--- src/rtl/snes_pad_responder.sv ---
// SNES controller emulation: answers the console's latch/clock polling on two ports with
// button state, including per-button autofire shared across both ports.
module snes_pad_responder #(
    parameter int unsigned TURBO_LATCHES = 4
) (
    input  logic        clk_sys,
    input  logic        reset,
    input  logic        JOY_STRB,
    input  logic        JOY1_CLK,
    input  logic        JOY2_CLK,
    input  logic [11:0] BTN1,
    input  logic [11:0] BTN2,
    input  logic [11:0] TURBO1,
    input  logic [11:0] TURBO2,
    input  logic        CONN1,
    input  logic        CONN2,
    output logic        JOY1_DI,
    output logic        JOY2_DI
);

    localparam logic [7:0] TurboLatches = 8'(TURBO_LATCHES);

    // [0],[1] synchronizer stages, [2] delay flop for edge detection
    logic [2:0]       strb_q;
    logic [1:0][2:0]  pclk_q;

    logic [1:0][15:0] shreg_q, shreg_d;
    logic [1:0][4:0]  bitcnt_q, bitcnt_d;
    logic [1:0]       di_q, di_d;
    logic [7:0]       latch_cnt_q, latch_cnt_d;
    logic             phase_q, phase_d;

    logic             strb_hi, strb_fall;
    logic [1:0]       pclk_rise;
    logic [1:0][11:0] btn, turbo;
    logic [1:0]       conn;
    logic [1:0][15:0] word;

    assign btn   = {BTN2, BTN1};
    assign turbo = {TURBO2, TURBO1};
    assign conn  = {CONN2, CONN1};

    assign strb_hi   = strb_q[1];
    assign strb_fall = strb_q[2] & ~strb_q[1];
    assign pclk_rise = {pclk_q[1][1] & ~pclk_q[1][2], pclk_q[0][1] & ~pclk_q[0][2]};

    always_comb begin
        latch_cnt_d = latch_cnt_q;
        phase_d     = phase_q;
        if (strb_fall) begin
            if (latch_cnt_q + 8'd1 == TurboLatches) begin
                latch_cnt_d = 8'd0;
                phase_d     = ~phase_q;
            end else begin
                latch_cnt_d = latch_cnt_q + 8'd1;
            end
        end
    end

    always_comb begin
        word     = '0;
        shreg_d  = shreg_q;
        bitcnt_d = bitcnt_q;
        di_d     = '1;
        for (int p = 0; p < 2; p++) begin
            word[p] = {4'b0000, btn[p] & ~(turbo[p] & {12{phase_q}})};
            if (strb_hi) begin
                shreg_d[p]  = word[p];
                bitcnt_d[p] = 5'd0;
            end else if (pclk_rise[p]) begin
                shreg_d[p] = {1'b1, shreg_q[p][15:1]};
                if (bitcnt_q[p] != 5'd16) begin
                    bitcnt_d[p] = bitcnt_q[p] + 5'd1;
                end
            end
            // Driven from next-state so the pin follows on the same edge the shift happens
            di_d[p] = conn[p] ? ~shreg_d[p][0] : 1'b1;
        end
    end

    always_ff @(posedge clk_sys) begin
        if (reset) begin
            strb_q      <= 3'b000;
            pclk_q      <= {3'b111, 3'b111};
            shreg_q     <= '0;
            bitcnt_q    <= '0;
            di_q        <= 2'b11;
            latch_cnt_q <= 8'd0;
            phase_q     <= 1'b0;
        end else begin
            strb_q      <= {strb_q[1:0], JOY_STRB};
            pclk_q[0]   <= {pclk_q[0][1:0], JOY1_CLK};
            pclk_q[1]   <= {pclk_q[1][1:0], JOY2_CLK};
            shreg_q     <= shreg_d;
            bitcnt_q    <= bitcnt_d;
            di_q        <= di_d;
            latch_cnt_q <= latch_cnt_d;
            phase_q     <= phase_d;
        end
    end

    assign JOY1_DI = di_q[0];
    assign JOY2_DI = di_q[1];

endmodule

--- config.mk ---
export PLATFORM = ihp-sg13g2
export DESIGN_NAME = snes_pad_responder
export DESIGN_NICKNAME = d
export VERILOG_FILES = /design/src/rtl/snes_pad_responder.sv
export SDC_FILE = /design/constraint.sdc
export NUM_CORES = 1
export LEC_CHECK = 0
export BUFFER_PORTS_ARGS = -buffer_cell sg13g2_buf_2
export CAP_MARGIN = 30
export CORE_MARGIN = 35
export CORE_UTILIZATION = 55
export CTS_CLUSTER_SIZE = 8
export DETAILED_ROUTE_END_ITERATION = 10
export GPL_TIMING_DRIVEN = 0
export PLACE_DENSITY = 0.79
export SLEW_MARGIN = 5
export SYNTH_ARGS = -nofsm -noshare
export SYNTH_HDL_FRONTEND = slang
export SYNTH_SLANG_ARGS = --single-unit
export TNS_END_PERCENT = 10
--- constraint.sdc ---
create_clock -name clk_sys -period 2.9 [get_ports clk_sys]
set_clock_uncertainty 0.15 [all_clocks]
set_input_delay 0.29 -clock clk_sys [delete_from_list [all_inputs] [get_ports clk_sys]]
set_output_delay 0.29 -clock clk_sys [all_outputs]
set_load 0.01 [all_outputs]
==> out/metrics.csv <==
stage,metric,value,unit
yosys,syn_avg_cell_area,18.12,um2
yosys,ys_ff_latch,52,
detailed_routing,vias,2006,
detailed_routing,drtIter0Drc,78,
worst_setup_path,crit_chain,nor2b_2 -> buf_8 -> buf_1 -> buf_8 -> buf_1 -> mux2_1 -> nand2b_1 -> a21oi_1,
timing,fin_setup_tns,0,ns
floorplanning,n_tap_cell,0,
finish,diodes,0,
yosys,syn_area,0.004712,mm2
worst_setup_path,reg2reg_slack,1.47,ns
timing,min_period,1.434,ns
finish,area_growth,24.14,%
timing,rsz0062_at_grt,false,
timing,slew_headroom,90.52,%
yosys,yosys_warnings,1,
clocking,cts_made_buffers,9,
timing,finalSetupViolCount,0,
place,gp_congestion,0.5271,
finish,final_nets,448,
run_status,status,"complete, no violations",
clocking,root_buffer,buf_4,
yosys,yosys.area_share.simple,22.76,%
timing,final.period_utilization,49.46,%
pwr,powerDensity,228.6,mW/mm2
worst_setup_path,crit_buf_inv,4,
timing,drv_fanout,0,
detailed_routing,firstDrtPassIters,4,
timing,slew_viol_final,0,
floorplanning,dieWidth,162.6,um
timing,max_freq,697.2,MHz
global_route,overflow,0,
floorplanning,ios,57,
floorplanning,num_rows,23,
yosys,ys_types,25,
worst_setup_path,r2r_end,shreg_q[10],
place,place_area,0.005697,mm2
finish,design_area,0.005850,mm2
clocking,cts_tree,done,
floorplanning,start_util,58.81,%
clocking,cts.sinks,52,
worst_hold_path,min_path_type,in -> reg,
finish,fill_cells,383,
yosys,synthCells,260,
clocking,ctsLongestPathBuffers,2,
yosys,synth-main-ff-cell,dfrbpq_1,
worst_setup_path,worstPathRequired,2.86,ns
detailed_routing,vias_per_cell,5.078,
worst_hold_path,worstHoldEndpoint,di_q[0],
clocking,cts_setup_buffers,0,
worst_setup_path,end_kind,flop,
worst_setup_path,cp-start-kind,flop,
pwr,p_leak,161.7,nW
timing,hold_viol,0,
worst_setup_path,timing.rr.start,pclk_q[1],
worst_setup_path,startpoint,pclk_q[1],
worst_setup_path,cp_max_fo,8,
flow_run,maxCapViolCount,0,
clocking,clock_latency,0.23,ns
clocking,path_clk_slew,0.05,ns
yosys,synth_mux_area_share,10.40,%
place,dp_hpwl,7525,um
pwr,vdd_drop_max,2.764,mV
detailed_routing,wl,8984,um
clocking,ctsResizeCount,0,
floorplanning,coreArea,0.008012,mm2
detailed_routing,ant_nets,0,
worst_setup_path,arrival,1.40,ns
timing,worst_pin_slew,0.2377,ns
finish,final_core_util,73.01,%
worst_setup_path,critPathSlowestCell,buf_1,
pwr,p_total,1.337,mW
clocking,htree_levels,3,
floorplanning,dieArea,0.02643,mm2
worst_setup_path,reg2reg_depth,8,
yosys,synth_comb_area_leader,simple AND/OR/NAND/NOR gates,
worst_hold_path,holdPathStages,2,
worst_setup_path,cpPeakStageDelay,0.21,ns
worst_hold_path,hp-start,CONN1,
global_route,antenna_found_initial,0,
global_route,gr-usage-all-layers,4.568,%
yosys,synthXorXnorAreaFrac,2.156,%
detailed_routing,wl_per_cell,22.74,um
detailed_routing,drc_errors,0,
global_route,grt_pass1_wl,13540,um
worst_setup_path,worstSetupPathType,reg -> reg,
finish,drive_gt1_share,19.24,%
yosys,synth_compound_area_share,5.968,%
yosys,seq_area_frac_synth,54.06,%
clocking,hold_buffers,0,
floorplanning,dieHeight,162.6,um
global_route,grt_pass1_vias,2109,
place,io_buffer_count,55,
global_route,grt_max_degree,9,
worst_setup_path,path_delay_family,buffers and inverters,
placed cells by master (no fill, tap or decap), drive strengths merged:
master and instances:
xnor2 3, nand3 24, and2 1, a21oi 31, or2 7, dfrbpq 52
or4 1, buf 98, inv 6, mux2 27, xor2 4, nor3 3
nor2 11, nand4 1, nand2b 29, nor2b 9, nand3b 2, nand2 32
tiehi 52, nor4 2
how the worst max path moves through the flow:
stage	to	slack, ns	depth (start not counted)
floorplan	phase_q	1.92	4
global placement	shreg_q[3]	1.79	4
finish	shreg_q[10]	1.47	8
detailed placement	shreg_q[10]	1.46	8
global route	shreg_q[26]	1.38	8
CTS	shreg_q[10]	1.45	8
synthesized netlist by cell type, types with 2 or more instances:
cell	count	area, um2
inv_1	2	10.89
nor3_1	3	27.22
nand2_1	31	225.0
xnor2_1	3	43.55
nor2b_1	6	54.43
nand2b_1	29	263.1
xor2_1	4	58.06
mux2_1	27	489.9
or2_1	7	63.50
dfrbpq_1	52	2547
a21oi_1	31	281.2
nand3_1	24	217.7
buf_8	4	94.35
buf_1	11	79.83
nor2_1	11	79.83
nand3b_1	2	25.40
nor2b_2	3	38.10
buf_2	3	27.22
worst register-to-register path: stages, from the launching register on:
cell and delay [ns]:
dfrbpq_1 0.19, nor2b_2 0.12, buf_8 0.08, buf_1 0.21
buf_8 0.14, buf_1 0.15, mux2_1 0.19, nand2b_1 0.04
a21oi_1 0.05
where the power goes:
group / total [mW] / switching, mW / internal (mW)
clock: 0.270 / 0.152 / 0.119
sequential: 0.981 / 0.00540 / 0.975
combinational: 0.0858 / 0.0381 / 0.0476
total: 1.34 / 0.195 / 1.14
registers in the layout (all words and copies together), names as in the netlist:
register,flops
di_q,2
latch_cnt_q,8
pclk_q,6
phase_q,1
shreg_q,32
strb_q,3
layout make-up:
class	instances	area (um2)	area share [%]
buffer	18	201.4	3.443
clock buffer	9	130.6	2.233
clock inverter	4	21.77	0.3722
inverter	2	10.89	0.1861
multi-input combinational	187	1945	33.25
sequential	52	2547	43.55
tie	52	377.4	6.452
timing repair buffer	71	615.1	10.51
cell families (layout without fill, tap and decap cells):
kind of cell,after synthesis,count (layout)
buf+inv,20,104
compound gates,31,31
mux,27,27
flops,52,52
simple gates,122,122
other cells,1,52
xor+xnor,7,7
stage by stage:
stage	instances	setup WS, ns	hold WS (ns)
final	395	1.466	0.05864
after global routing	395	1.384	0.04579
after CTS	395	1.454	0.05549
after detailed placement	382	1.463	0.1107
after global placement	366	1.791	0.09903
after floorplan	311	1.918	0.09636
metal layers:
metal | wire, um | global-route usage (%)
Metal2 | 4682 | 10.81
Metal3 | 4237 | 7.760
Metal4 | 65 | 0
Metal5 | 0 | 0
(Power assumes the default switching activity.)
